### src/rtl/control_contador_if.sv
// Pushbutton/counter-side signals of control_contador, grouped for port use.
interface control_contador_if;
  logic iBTN_RUN;
  logic iBTN_DIR;
  logic iTC;
  logic oENABLE;
  logic oUP_DOWN;
  logic oRUN;

  modport master (output iBTN_RUN, iBTN_DIR, iTC, input oENABLE, oUP_DOWN, oRUN);
  modport slave  (input iBTN_RUN, iBTN_DIR, iTC, output oENABLE, oUP_DOWN, oRUN);
endinterface

### src/rtl/control_contador.sv
// Run/stop + direction control for the up/down counter: debounced keys, prescaled enable.
// Optional auto-stop on terminal count when STOP_AT_TC_EN is defined.
module control_contador_btn #(
  parameter int DEBOUNCE_CYCLES = 1
) (
  input  logic clk_i,
  input  logic rst_i,
  input  logic btn_i,
  output logic press_o
);
  localparam int             CW   = $clog2(DEBOUNCE_CYCLES + 1);
  localparam logic [CW-1:0] LAST = CW'(DEBOUNCE_CYCLES - 1);
  localparam logic [CW-1:0] ONE  = CW'(1);

  logic [1:0]    sync_q;
  logic          level_q, level_d, prev_q;
  logic [CW-1:0] cnt_q, cnt_d;

  // counter only survives while sync keeps disagreeing with the accepted level
  always_comb begin
    cnt_d   = '0;
    level_d = level_q;
    if (sync_q[1] != level_q) begin
      if (cnt_q == LAST) level_d = sync_q[1];
      else               cnt_d   = cnt_q + ONE;
    end
  end

  always_ff @(posedge clk_i or posedge rst_i) begin
    if (rst_i) begin
      sync_q  <= 2'b11;
      level_q <= 1'b1;
      prev_q  <= 1'b1;
      cnt_q   <= '0;
    end else begin
      sync_q  <= {sync_q[0], btn_i};
      level_q <= level_d;
      prev_q  <= level_q;
      cnt_q   <= cnt_d;
    end
  end

  assign press_o = prev_q & ~level_q;
endmodule

module control_contador #(
  parameter int PRESCALER       = 50_000_000,
  parameter int DEBOUNCE_CYCLES = 1_000_000
) (
  input  logic                iCLOCK,
  input  logic                iRESET,
  control_contador_if.slave   bus
);
  localparam int NUM_LANES = 2;
  localparam int L_RUN = 0;
  localparam int L_DIR = 1;
  localparam int             PW     = (PRESCALER > 1) ? $clog2(PRESCALER) : 1;
  localparam logic [PW-1:0] P_LAST = PW'(PRESCALER - 1);
  localparam logic [PW-1:0] P_ONE  = PW'(1);

  typedef enum logic {ST_STOP, ST_RUN} state_t;

  logic [NUM_LANES-1:0] btn_raw, press;
  state_t               state_q, state_d;
  logic [PW-1:0]        presc_q, presc_d;
  logic                 en_q, en_d, up_q, up_d;
  logic                 wrap, tc_stop;

  assign btn_raw = {bus.iBTN_DIR, bus.iBTN_RUN};

  for (genvar g = 0; g < NUM_LANES; g++) begin : g_btn
    control_contador_btn #(.DEBOUNCE_CYCLES(DEBOUNCE_CYCLES)) u_btn (
      .clk_i  (iCLOCK),
      .rst_i  (iRESET),
      .btn_i  (btn_raw[g]),
      .press_o(press[g])
    );
  end

  assign wrap = (presc_q == P_LAST);

`ifdef STOP_AT_TC_EN
  assign tc_stop = wrap & bus.iTC;
`else
  logic unused_tc;
  assign unused_tc = bus.iTC;
  assign tc_stop   = 1'b0;
`endif

  // any exit from RUN clears the prescaler and swallows a pulse due that cycle
  always_comb begin
    state_d = state_q;
    presc_d = '0;
    en_d    = 1'b0;
    up_d    = up_q ^ press[L_DIR];
    case (state_q)
      ST_STOP: if (press[L_RUN]) state_d = ST_RUN;
      ST_RUN: begin
        if (press[L_RUN] || tc_stop) begin
          state_d = ST_STOP;
        end else begin
          presc_d = wrap ? '0 : presc_q + P_ONE;
          en_d    = wrap;
        end
      end
      default: state_d = ST_STOP;
    endcase
  end

  always_ff @(posedge iCLOCK or posedge iRESET) begin
    if (iRESET) begin
      state_q <= ST_STOP;
      presc_q <= '0;
      en_q    <= 1'b0;
      up_q    <= 1'b1;
    end else begin
      state_q <= state_d;
      presc_q <= presc_d;
      en_q    <= en_d;
      up_q    <= up_d;
    end
  end

  assign bus.oENABLE  = en_q;
  assign bus.oUP_DOWN = up_q;
  assign bus.oRUN     = (state_q == ST_RUN);
endmodule

### src/flat_wrapper.sv
// flat-port wrapper written by rule: the top's interface ports become plain ports
module control_contador_flat 
#(
  parameter int PRESCALER       = 50_000_000,
  parameter int DEBOUNCE_CYCLES = 1_000_000
)
  (iCLOCK, iRESET, bus_iBTN_RUN, bus_iBTN_DIR, bus_iTC, bus_oENABLE, bus_oUP_DOWN, bus_oRUN);
  control_contador_if bus_i ();
  input  logic iCLOCK;
  input  logic iRESET;
  input wire logic [$bits(bus_i.iBTN_RUN)-1:0] bus_iBTN_RUN;
  input wire logic [$bits(bus_i.iBTN_DIR)-1:0] bus_iBTN_DIR;
  input wire logic [$bits(bus_i.iTC)-1:0] bus_iTC;
  output wire logic [$bits(bus_i.oENABLE)-1:0] bus_oENABLE;
  output wire logic [$bits(bus_i.oUP_DOWN)-1:0] bus_oUP_DOWN;
  output wire logic [$bits(bus_i.oRUN)-1:0] bus_oRUN;
  assign bus_i.iBTN_RUN = bus_iBTN_RUN;
  assign bus_i.iBTN_DIR = bus_iBTN_DIR;
  assign bus_i.iTC = bus_iTC;
  assign bus_oENABLE = bus_i.oENABLE;
  assign bus_oUP_DOWN = bus_i.oUP_DOWN;
  assign bus_oRUN = bus_i.oRUN;
  control_contador #(.PRESCALER(PRESCALER), .DEBOUNCE_CYCLES(DEBOUNCE_CYCLES)) u_core (.iCLOCK(iCLOCK), .iRESET(iRESET), .bus(bus_i));
endmodule
### config.mk
export PLATFORM = asap7
export DESIGN_NAME = control_contador_flat
export DESIGN_NICKNAME = d
export VERILOG_FILES = /design/src/rtl/control_contador_if.sv /design/src/rtl/control_contador.sv /design/src/flat_wrapper.sv
export SDC_FILE = /design/constraint.sdc
export NUM_CORES = 1
export LEC_CHECK = 0
export BUFFER_PORTS_ARGS = -buffer_cell BUFx2_ASAP7_75t_R
export CAP_MARGIN = 20
export CORE_UTILIZATION = 40
export CORNER = BC
export CTS_CLUSTER_DIAMETER = 50
export DETAILED_ROUTE_END_ITERATION = 10
export GPL_TIMING_DRIVEN = 0
export PLACE_DENSITY = 0.68
export SYNTH_ARGS = -nofsm -noshare
export SYNTH_HDL_FRONTEND = slang
export SYNTH_SLANG_ARGS = --single-unit
### constraint.sdc
# times in ps, capacitances in fF
create_clock -name iCLOCK -period 275 [get_ports iCLOCK]
set_input_delay 13.75 -clock iCLOCK [delete_from_list [all_inputs] [get_ports iCLOCK]]
set_output_delay 13.75 -clock iCLOCK [all_outputs]
set_load 2 [all_outputs]
* Word-level counts from Yosys, hierarchy flattened *
Cells that the tools add are included.

word-level totals
  input port bits = 5
  bits in registers = 77
  memories kept = 0
  output and inout port bits = 3
  bits in writable memories = 0
  memory bits (read-only) = 0
  bits in latches = 0

cells by class
  order comparisons = 0
  equality and inequality tests = 5
  $mul = 0
  bitwise logic cells = 6
  shift-type cells = 0
  $add $sub $neg = 3
  reduce and logical (&&, ||, !) cells = 2
  divide/modulo/power cells = 0
  multiplexer cells = 12

operators by type and width
  cell                     count
  $mux W20                 4
  $mux W26                 3
  $add A20 B1 Y20 const B  2
  $eq A20 B20 Y1 const B   2
  $add A26 B1 Y26 const B  1
  $eq A26 B26 Y1 const B   1
  $mux W1                  4
  $reduce_and A2 Y1        2
  $not A1 Y1               3
  $and A1 B1 Y1            2
  $ne A1 B1 Y1             2
  $pmux W1 S2              1
  $xor A1 B1 Y1            1

* Logic depth before layout (Yosys ltp) *
Gate-level depths: netlist of the first run.

  word-level depth = 4
  depth in mapped cells = 7
  gate-level depth less buffers = 5

* Hierarchy *
From an unflattened synthesis of the first run, not the netlist that was laid out.

second synthesis, totals
  cell total of the unflattened synthesis = 343
  area total of the unflattened synthesis = 55.317 um2

by module, submodules not included
  module                                         times used  area each (um2)  cells each
  control_contador                               1           20.733           127
  control_contador_btn at u_core.g_btn[0].u_btn  1           17.758           114
  control_contador_btn at u_core.g_btn[1].u_btn  1           16.825           102

* Least setup slack after synthesis of the first run *
OpenSTA, ideal clock, no wires.

  path kind = reg-to-reg
  start point = reg u_core.g_btn[1].u_btn.cnt_q[0]
  end point = reg u_core.g_btn[1].u_btn.cnt_q[14]
  setup slack = 41.8 ps
  period minus slack after synthesis = 233.2 ps
  library setup time = 14.7 ps
  data arrival time = 218.6 ps
  stages on the path, launching flop included = 8
  required time = 260.3 ps
  path buffers = 2
  path through = DFFASRHQNx1 -> OR5x1 -> BUFx2 -> OR3x1 -> BUFx2 -> OR4x1 -> XOR2x2 -> AND2x2

between the ends
  word-level cells in the longest chain between the ends = 3
  elaborated cells on any way between the ends = 4
  those cells by class = add/sub (1); eq/ne (1); mux (2)

RTL lines
  item                                               line                                            text
  start, declared                                    control_contador.sv:17                          logic [CW-1:0] cnt_q, cnt_d;
  start signal, assigned                             control_contador.sv:39                          cnt_q <= cnt_d;
  $add A20 B1 Y20 or $eq A20 B20 Y1 (tied branches)  control_contador.sv:25, control_contador.sv:24
  $mux W20 *                                         control_contador.sv:24                          if (cnt_q == LAST) level_d = sync_q[1];
  $mux W20 *                                         control_contador.sv:23                          if (sync_q[1] != level_q) begin
  named net u_core.g_btn[1].u_btn.cnt_d[14]          control_contador.sv:17

Mark *: on every way through the listed nets, which the timed path passes. The rest lies on a longest branch.
A chain may end at the register's enable or synchronous reset.

* Worst setup path after layout of the first run *
Same ends and word-level chain as after synthesis.

==> results.cfg, run 1 <==
[run_status]
status = completed

[clock_network]
ctsHoldBuffers = 9
ctsResizeCount = 0
clock-sinks = 77
cts.path.max_buffers = 2
cts-root-buf = BUFx4
clkLatencyLatePin_ps = 47
htree_levels = 3
tritoncts = built
cts_setup_buffers = 0
path_clk_slew_ps = 18
numCtsBuffers = 9

[cells_and_area]
fin_cells = 521
final_cell_mix = 77 x DFFASRHQNx1, 77 x TIEHIx1, 39 x AND3x1
drive_above_1_share = 0.2403
syn2layout_area_growth_pct = 16.98
n_antenna_cell = 0
post-route-util = 0.4806
multi_input_area_um2 = 22.86
nets = 438
ff_latch_area_um2 = 29.19
n_fill_cell = 666

[flow_run]
maxCapViolCount = 0

[timing]
setup_ws_ps = 30.55
setup_viol = 0
max-slew-margin-rel = 0.5696
finalCritPeriodShare = 0.8889
hold_ws_ps = 6.790
rsz0062_at_grt = false
finClkSkew_ps = 3.037
hold_viol_final = 0
slew_violations = 0
worst_slew_pin_slew_ps = 137.7
fin_crit_ps = 244.4
fmax_ghz = 4.091

[yosys]
synth_cells = 330
syn_avg_cell_area_um2 = 0.1624
ys_seq_elements = 77
synth-async-reset-ratio = 1.000
ys.flop_type = DFFASRHQNx1
synth.yosys.seq_area_share = 0.5448
yosys_warnings = 1
yosysUniqueCellTypes = 26
syn_area_um2 = 53.58

[worst_setup_path]
critPathCaptureType = flop
crit_family = simple AND/OR/NAND/NOR gates
max_stage_delay_ps = 56
crit_chain = OR5x1, BUFx2, OR3x1, BUFx2, OR4x1, XOR2x2, AND2x2
path_class = reg2reg
worstSetupStartpoint = u_core.g_btn[1].u_btn.cnt_q[0]$_DFF_PP0_
worst-path-buf-inv = 2
r2r_end = u_core.g_btn[1].u_btn.cnt_q[14]$_DFF_PP0_
slowest_stage = DFFASRHQNx1
regToRegStartpoint = u_core.g_btn[1].u_btn.cnt_q[0]$_DFF_PP0_
crit_fanout = 9
cp.arrival_ps = 281
reg2reg_depth = 7
crit_top_cell = BUFx2
cp-start-kind = flop
r2r_setup_slack_ps = 31
cp_data_required_time_ps = 311

[placed_design]
dp_cells = 497
dp_hpwl_um = 558.4
io_buffers = 6
gp_congestion = 0.5286
place_ws_ps = 32.66

[floorplanning]
coreArea_um2 = 130.4
die_h_um = 13.57
initial_core_util = 0.4108
io_pins = 8
dieArea_um2 = 184.2
rows = 42
die_x_um = 13.57

[global_route]
grt_usage = 0.05899
first_global_vias = 3122
grt_pass1_wl_um = 1403
overflow = 0
grt_max_degree = 40

[route]
top_layer = M5
dr_wl_m3_um = 415
drt-m2-wl_um = 345
drt_iter0_drc = 73
vias_per_cell = 6.447
remaining_drc_errors = 0
dr.pass1.iters = 4
post_drt_wl_per_cell_um = 1.568
dr_total_vias = 3359
totalWireLength_um = 817
drtAntennaViolNets = 0
wl_m4_um = 37

[worst_hold_path]
min_path_type = in2async

[power]
p_leak_nw = 27.14
power_w = 0.0005884
powerDensity_nw_per_um2 = 9387
peakVddDrop_v = 0.003190
sequential cells by signal, indices dropped and copies added (netlist names):
register,count
u_core.bus.oENABLE,1
u_core.bus.oUP_DOWN,1
u_core.bus.oRUN,1
u_core.g_btn.u_btn.cnt_q,40
u_core.g_btn.u_btn.prev_q,2
u_core.g_btn.u_btn.level_q,2
u_core.g_btn.u_btn.sync_q,4
u_core.presc_q,26
per-stage QoR:
stage / cell area, um^2 / setup TNS, ps
6_report: 62.68 / 0
5_1_grt: 62.68 / 0
4_1_cts: 62.68 / 0
3_5_place_dp: 60.13 / 0
3_3_place_gp: 59.79 / -89.02
2_1_floorplan: 56.91 / 0
report_power, final:
group           total, W  internal, W  switching [W]  leakage, nW
Combinational  0.0000369    0.0000118      0.0000251         17.8
Clock           0.000307     0.000163       0.000144         1.56
Sequential      0.000245     0.000240     0.00000433         7.77
synth_stat cells, types with 2 or more instances:
library cell / n / share of area
DFFASRHQNx1: 77 / 0.54
AND3x1: 39 / 0.064
NAND2x1: 37 / 0.060
OR3x1: 24 / 0.039
OR4x1: 22 / 0.042
INVx1: 17 / 0.014
OAI21x1: 17 / 0.037
XOR2x2: 15 / 0.045
OR2x2: 13 / 0.021
AND2x2: 12 / 0.020
AND3x2: 8 / 0.015
OR5x1: 8 / 0.017
BUFx2: 7 / 0.0095
NOR2x1: 7 / 0.011
OA211x2: 7 / 0.015
AND4x1: 6 / 0.011
AND2x4: 3 / 0.0082
OA21x2: 2 / 0.0038
XNOR2x2: 2 / 0.0060
cells by family (layout without fill, tap and decap cells):
logic type,Yosys count,after routing,synth area share
xor gates and xnor gates,17,17,0.05088
AOI/OAI and AO/OA,26,26,0.05605
DFF,77,77,0.5448
and+or+nand+nor,183,183,0.3197
other,1,77,0.0008163
buffers and inverters,26,57,0.02776
layout make-up:
class,instances,area share
plain buffers,9,0.01186
flip-flops and latches,77,0.4657
repair buffers,16,0.02256
multi-input cells,226,0.3647
inverters,17,0.01210
clock inverters,2,0.002559
well taps,84,0.03908
clock buffers,13,0.02768
tie cells,77,0.05373
metal layers:
layer  global-route usage  vias up
M1                      -     1283
M2                 0.1371     1971
M3                 0.1153       91
M4                0.01472       14
M5                0.02320        0
M6                      0        0
M7                      0        -
tightest hold or removal path, cell delays in order:
cell,delay [ps]
BUFx2,10
BUFx2,13
INVx2,46
worst max path at each step:
stage                                           endpoint  slack (ps)  depth (start not counted)
4_1_cts        u_core.g_btn[1].u_btn.cnt_q[14]$_DFF_PP0_          31                          7
6_report       u_core.g_btn[1].u_btn.cnt_q[14]$_DFF_PP0_          31                          7
2_1_floorplan  u_core.g_btn[1].u_btn.cnt_q[14]$_DFF_PP0_          42                          7
3_3_place_gp   u_core.g_btn[0].u_btn.sync_q[0]$_DFF_PP1_         -14                          2
3_5_place_dp   u_core.g_btn[1].u_btn.cnt_q[14]$_DFF_PP0_          33                          7
5_1_grt        u_core.g_btn[1].u_btn.cnt_q[14]$_DFF_PP0_          24                          7
Note: power is estimated with default switching activity, not from simulation.
==> run 2: changes to the inputs <==
Settings changed: CORE_UTILIZATION 40 to 33, GPL_TIMING_DRIVEN 0 to default, PLACE_DENSITY 0.68 to default.
==> results.cfg, run 2 (same netlist as run 1, synthesis figures left out) <==
[floorplanning]
coreArea_um2 = 157.6
io_pins = 8
die_x_um = 14.74
rows = 46
dieArea_um2 = 217.3
initial_core_util = 0.3400
die_h_um = 14.74

[timing]
rsz0062_at_grt = false
hold_ws_ps = 4.531
slew_violations = 0
fin_crit_ps = 252.1
max-slew-margin-rel = 0.5272
fin_tns_setup_ps = 0
hold_viol_final = 0
setup_viol = 0
finClkSkew_ps = 4.218
finalCritPeriodShare = 0.9166
setup_ws_ps = 22.94
worst_slew_pin_slew_ps = 151.3
fmax_ghz = 3.967

[clock_network]
clkLatencyLatePin_ps = 49
clock-sinks = 77
numCtsBuffers = 9
ctsResizeCount = 0
cts-root-buf = BUFx4
tritoncts = built
cts.path.max_buffers = 2
path_clk_slew_ps = 16
htree_levels = 3

[global_route]
first_global_vias = 3111
grt_usage = 0.05105
grt_max_degree = 41
grt_pass1_wl_um = 1416
overflow = 0

[placed_design]
place_ws_ps = 30.93
gp_congestion = 0.5377
io_buffers = 6
dp_hpwl_um = 556.7

[power]
p_seq_frac = 0.424
peakVddDrop_v = 0.003374
powerDensity_nw_per_um2 = 9284
power_w = 0.0005768
swShare = 0.2877
p_leak_nw = 26.18
switchingPower_w = 0.0001659
clkPwrFrac = 0.515
internal_power_w = 0.0004108
power_frac_comb = 0.061

[worst_setup_path]
worst-path-buf-inv = 0
cp.arrival_ps = 294
cp_data_required_time_ps = 317
slowest_stage = OR5x1
path_class = reg2reg
max_stage_delay_ps = 54
crit_fanout = 18
cp-start-kind = flop
crit_chain = OR5x1, OR3x2, OR4x2, AND2x4, OA211x2
critPathCaptureType = flop
crit_family = simple AND/OR/NAND/NOR gates

[cells_and_area]
largest_reg_flops = 40
drive_above_1_share = 0.2297
nets = 432
reg.largest.list = u_core.g_btn.u_btn.cnt_q (40), u_core.presc_q (26), u_core.g_btn.u_btn.sync_q (4)
final_cell_mix = 77 x DFFASRHQNx1, 77 x TIEHIx1, 39 x AND3x1
syn2layout_area_growth_pct = 15.95
top_register = u_core.g_btn.u_btn.cnt_q
n_antenna_cell = 0

[worst_hold_path]
min_path_type = in2async

[route]
drt_iter0_drc = 65
post_drt_wl_per_cell_um = 1.589
totalWireLength_um = 831
dr_total_vias = 3332
drtAntennaViolNets = 0
dr.pass1.iters = 3
remaining_drc_errors = 0
vias_per_cell = 6.371

[run_status]
status = completed

[flow_run]
maxCapViolCount = 0
==> run 2: cell types whose count changed in the layout (fill, tap and decap cells not counted) <==
cell     change
BUFx16f      -1
INVx3        -1
BUFx12       -1
BUFx3        +3
BUFx6f       -1
BUFx8        +1
INVx4        -1
BUFx2        -5
==> run 2: worst reg2reg max path, stage delays in order, from the launching register on <==
cell,delay (ps)
DFFASRHQNx1,51
OR5x1,55
OR3x2,37
OR4x2,40
AND2x4,26
OA211x2,39
==> run 2: worst paths after layout <==
check	slack, ps	start	cells past startpoint	end
max in group asynchronous	194	iRESET	4	u_core.g_btn[1].u_btn.cnt_q[1]$_DFF_PP0_
worst max register to register	23	u_core.presc_q[3]$_DFF_PP0_	5	u_core.presc_q[22]$_DFF_PP0_
worst min-delay path	5	iRESET	3	u_core.presc_q[19]$_DFF_PP0_
worst min register to register	30	u_core.g_btn[1].u_btn.sync_q[0]$_DFF_PP1_	1	u_core.g_btn[1].u_btn.sync_q[1]$_DFF_PP1_
worst max-delay path	23	u_core.presc_q[3]$_DFF_PP0_	5	u_core.presc_q[22]$_DFF_PP0_
min in group iCLOCK	12	bus_iBTN_RUN	5	u_core.g_btn[0].u_btn.sync_q[0]$_DFF_PP1_
==> run 2: metal layers <==
metal / wire length, um / vias to the layer above / part of all wire / GRT usage
M7: 0 / - / 0 / 0
M3: 405 / 99 / 0.49 / 0.09435
M5: 16 / 0 / 0.019 / 0.01583
M2: 362 / 1948 / 0.44 / 0.1199
M1: - / 1271 / - / -
M4: 48 / 14 / 0.058 / 0.02168
M6: 0 / 0 / 0 / 0
==> run 2: stage by stage <==
step / cell area (um^2) / std cells / util
after floorplan: 56.91 / 406 / -
after global placement: 59.65 / 499 / 0.3784
after detailed placement: 59.65 / 499 / 0.3784
after CTS: 62.13 / 523 / 0.3942
after global routing: 62.13 / 523 / 0.3942
final: 62.13 / 523 / 0.3942
==> run 2: final cells by class <==
type | instances | area (um^2)
multi-input combinational | 226 | 22.86
tap | 92 | 2.683
sequential | 77 | 29.19
inverter | 17 | 0.7582
clock buffer | 15 | 1.823
timing repair buffer | 19 | 1.443
fill | 776 | 95.48
tie | 77 | 3.368
==> run 2: timing repair <==
action | 4_1_cts | 5_1_grt
hold buffers | 9 | 0
setup buffers | 0 | 0
hold endpoints to repair | 7 | 0
==> run 2: power groups by stage <==
stage / combinational [W] / sequential (W) / clock (W)
6_report: 0.0000352 / 0.000245 / 0.000297
5_1_grt: 0.0000382 / 0.000245 / 0.000314
4_1_cts: 0.0000351 / 0.000245 / 0.000302
3_5_place_dp: 0.0000323 / 0.000252 / 0
3_3_place_gp: 0.0000321 / 0.000252 / 0
2_1_floorplan: 0.0000279 / 0.000251 / 0
==> run 3: changes to the inputs <==
Settings changed: ABC_AREA from default to 1.
==> results.cfg, run 3 <==
[worst_setup_path]
slowest_stage = DFFASRHQNx1
cp.arrival_ps = 252
path_class = reg2reg
reg2reg_depth = 8
r2r_end = u_core.presc_q[20]$_DFF_PP0_
cp_data_required_time_ps = 309
max_stage_delay_ps = 54
cp-start-kind = flop
r2r_setup_slack_ps = 56
crit_fanout = 9
crit_top_cell = NOR2x1
critPathCaptureType = flop
regToRegStartpoint = u_core.presc_q[14]$_DFF_PP0_
crit_chain = NOR2x1, AND2x4, NAND2x1, NOR2x1, AOI21x1, BUFx3, OAI21x1, NOR2x2

[global_route]
grt_pass1_wl_um = 1643
first_global_vias = 3763
grt_usage = 0.04750
grt_max_degree = 41
overflow = 0

[cells_and_area]
nets = 561
top_register = u_core.g_btn.u_btn.cnt_q
largest_reg_flops = 40
syn2layout_area_growth_pct = 13.74
reg.largest.list = u_core.g_btn.u_btn.cnt_q (40), u_core.presc_q (26), u_core.g_btn.u_btn.sync_q (4)
final_cell_mix = 77 x DFFASRHQNx1, 77 x TIEHIx1, 76 x NAND2x1
n_antenna_cell = 0
drive_above_1_share = 0.2193
stdcell_area_um2 = 74.61
post-route-util = 0.3859
n_fill_cell = 954

[timing]
worst_slew_pin_slew_ps = 113.1
finalCritPeriodShare = 0.7961
fin_crit_ps = 218.9
slew_violations = 0
finClkSkew_ps = 3.107
setup_ws_ps = 56.07
max-slew-margin-rel = 0.6466
rsz0062_at_grt = false
setup_viol = 0
hold_ws_ps = 0.4088
hold_viol_final = 0
fmax_ghz = 4.568
fin_tns_setup_ps = 0

[clock_network]
htree_levels = 3
clkLatencyLatePin_ps = 48
numCtsBuffers = 9
cts.path.max_buffers = 2
ctsResizeCount = 0
cts-root-buf = BUFx4
clock-sinks = 77
tritoncts = built
path_clk_slew_ps = 19

[yosys]
syn_area_um2 = 65.60
ys.flop_type = DFFASRHQNx1
synth.area.top_cells = DFFASRHQNx1 44%, NAND2x1 10%, NOR2x1 9.3%
ys_seq_elements = 77
yosysUniqueCellTypes = 30
synth_top_area_frac = 0.4450
yosys-top-cells-count = 77 x DFFASRHQNx1, 76 x NAND2x1, 70 x NOR2x1
syn_avg_cell_area_um2 = 0.1435
yosys_warnings = 1
synth.yosys.seq_area_share = 0.4450
synth-async-reset-ratio = 1.000
yosysTopAreaCell = DFFASRHQNx1
synth_most_common_cell = DFFASRHQNx1
synth_cells = 457

[power]
powerDensity_nw_per_um2 = 7859
p_leak_nw = 32.41
peakVddDrop_v = 0.002066

[route]
post_drt_wl_per_cell_um = 1.449
dr_total_vias = 3870
dr.pass1.iters = 3
totalWireLength_um = 961
vias_per_cell = 5.837
drt_iter0_drc = 84
remaining_drc_errors = 0
drtAntennaViolNets = 0

[floorplanning]
rows = 51
initial_core_util = 0.3393
dieArea_um2 = 259.1
die_h_um = 16.10
die_x_um = 16.10
io_pins = 8
coreArea_um2 = 193.3

[worst_hold_path]
min_path_type = in2async

[flow_run]
maxCapViolCount = 0

[placed_design]
place_ws_ps = 60.47
place_area_um2 = 72.08
gp_congestion = 0.5516
dp_hpwl_um = 710.8
io_buffers = 6

[run_status]
status = completed
-- run 3: final cells by class --
type,instances,area [um^2],share of cell area
Sequential cell,77,29.19,0.3912
Clock inverter,2,0.1604,0.002150
Multi-Input combinational cell,313,33.01,0.4424
Timing Repair Buffer,19,1.502,0.02013
Tie cell,77,3.368,0.04514
Inverter,59,2.697,0.03615
Clock buffer,14,1.706,0.02286
Tap cell,102,2.974,0.03987
-- run 3: layer usage --
metal / track usage / vias to the layer above / wire, um / part of all wire
M1: - / 1539 / - / -
M2: 0.1087 / 2226 / 417 / 0.43
M3: 0.09384 / 86 / 480 / 0.50
M4: 0.009488 / 19 / 35 / 0.036
M5: 0.02063 / 0 / 27 / 0.028
M6: 0 / 0 / 0 / 0
M7: 0 / - / 0 / 0
-- run 3: stage by stage --
step	power [W]	cells
final	0.0005863	663
after global routing	0.0006093	663
after CTS	0.0005936	663
after detailed placement	0.0002859	638
after global placement	0.0002854	638
after floorplan	0.0002805	533
-- run 3: cells by family (layout without fill, tap and decap cells) --
kind of cell           count (synthesis)  in the layout  share of synthesized area
AO/OA/AOI/OAI                         46             46                    0.07802
buffers and inverters                 66             94                    0.05112
other                                  1             77                  0.0006668
AND/OR/NAND/NOR                      258            258                     0.4032
XOR/XNOR                               9              9                    0.02200
flip-flops                            77             77                     0.4450
-- run 3: repair_timing --
item	CTS	global route
hold buffers	9	0
setup buffers	0	0
hold endpoints to repair	21	0
-- run 3: worst max path at each step --
| stage | startpoint | cells after the start | to |
|---|---|---|---|
| finish | u_core.presc_q[14]$_DFF_PP0_ | 8 | u_core.presc_q[20]$_DFF_PP0_ |
| global placement | u_core.presc_q[14]$_DFF_PP0_ | 8 | u_core.presc_q[20]$_DFF_PP0_ |
| CTS | u_core.presc_q[14]$_DFF_PP0_ | 8 | u_core.presc_q[20]$_DFF_PP0_ |
| global route | u_core.presc_q[14]$_DFF_PP0_ | 8 | u_core.presc_q[20]$_DFF_PP0_ |
| floorplan | iRESET | 1 | u_core.bus.oUP_DOWN$_DFF_PP1_ |
| detailed placement | u_core.presc_q[14]$_DFF_PP0_ | 8 | u_core.presc_q[20]$_DFF_PP0_ |
-- run 3: power by group --
group	switching, W	internal [W]	leakage [nW]
registers	0.00000403	0.000240	7.77
clock network	0.000149	0.000156	1.49
logic	0.0000286	0.00000925	23.1
total	0.000181	0.000405	32.4
-- run 3: critical path: cells and delay by family (launching register included) --
| family | cells | cell delay [ps] |
|---|---|---|
| and+or+nand+nor | 5 | 67 |
| DFF | 1 | 54 |
| AOI/OAI and AO/OA | 2 | 50 |
| buffers and inverters | 1 | 31 |
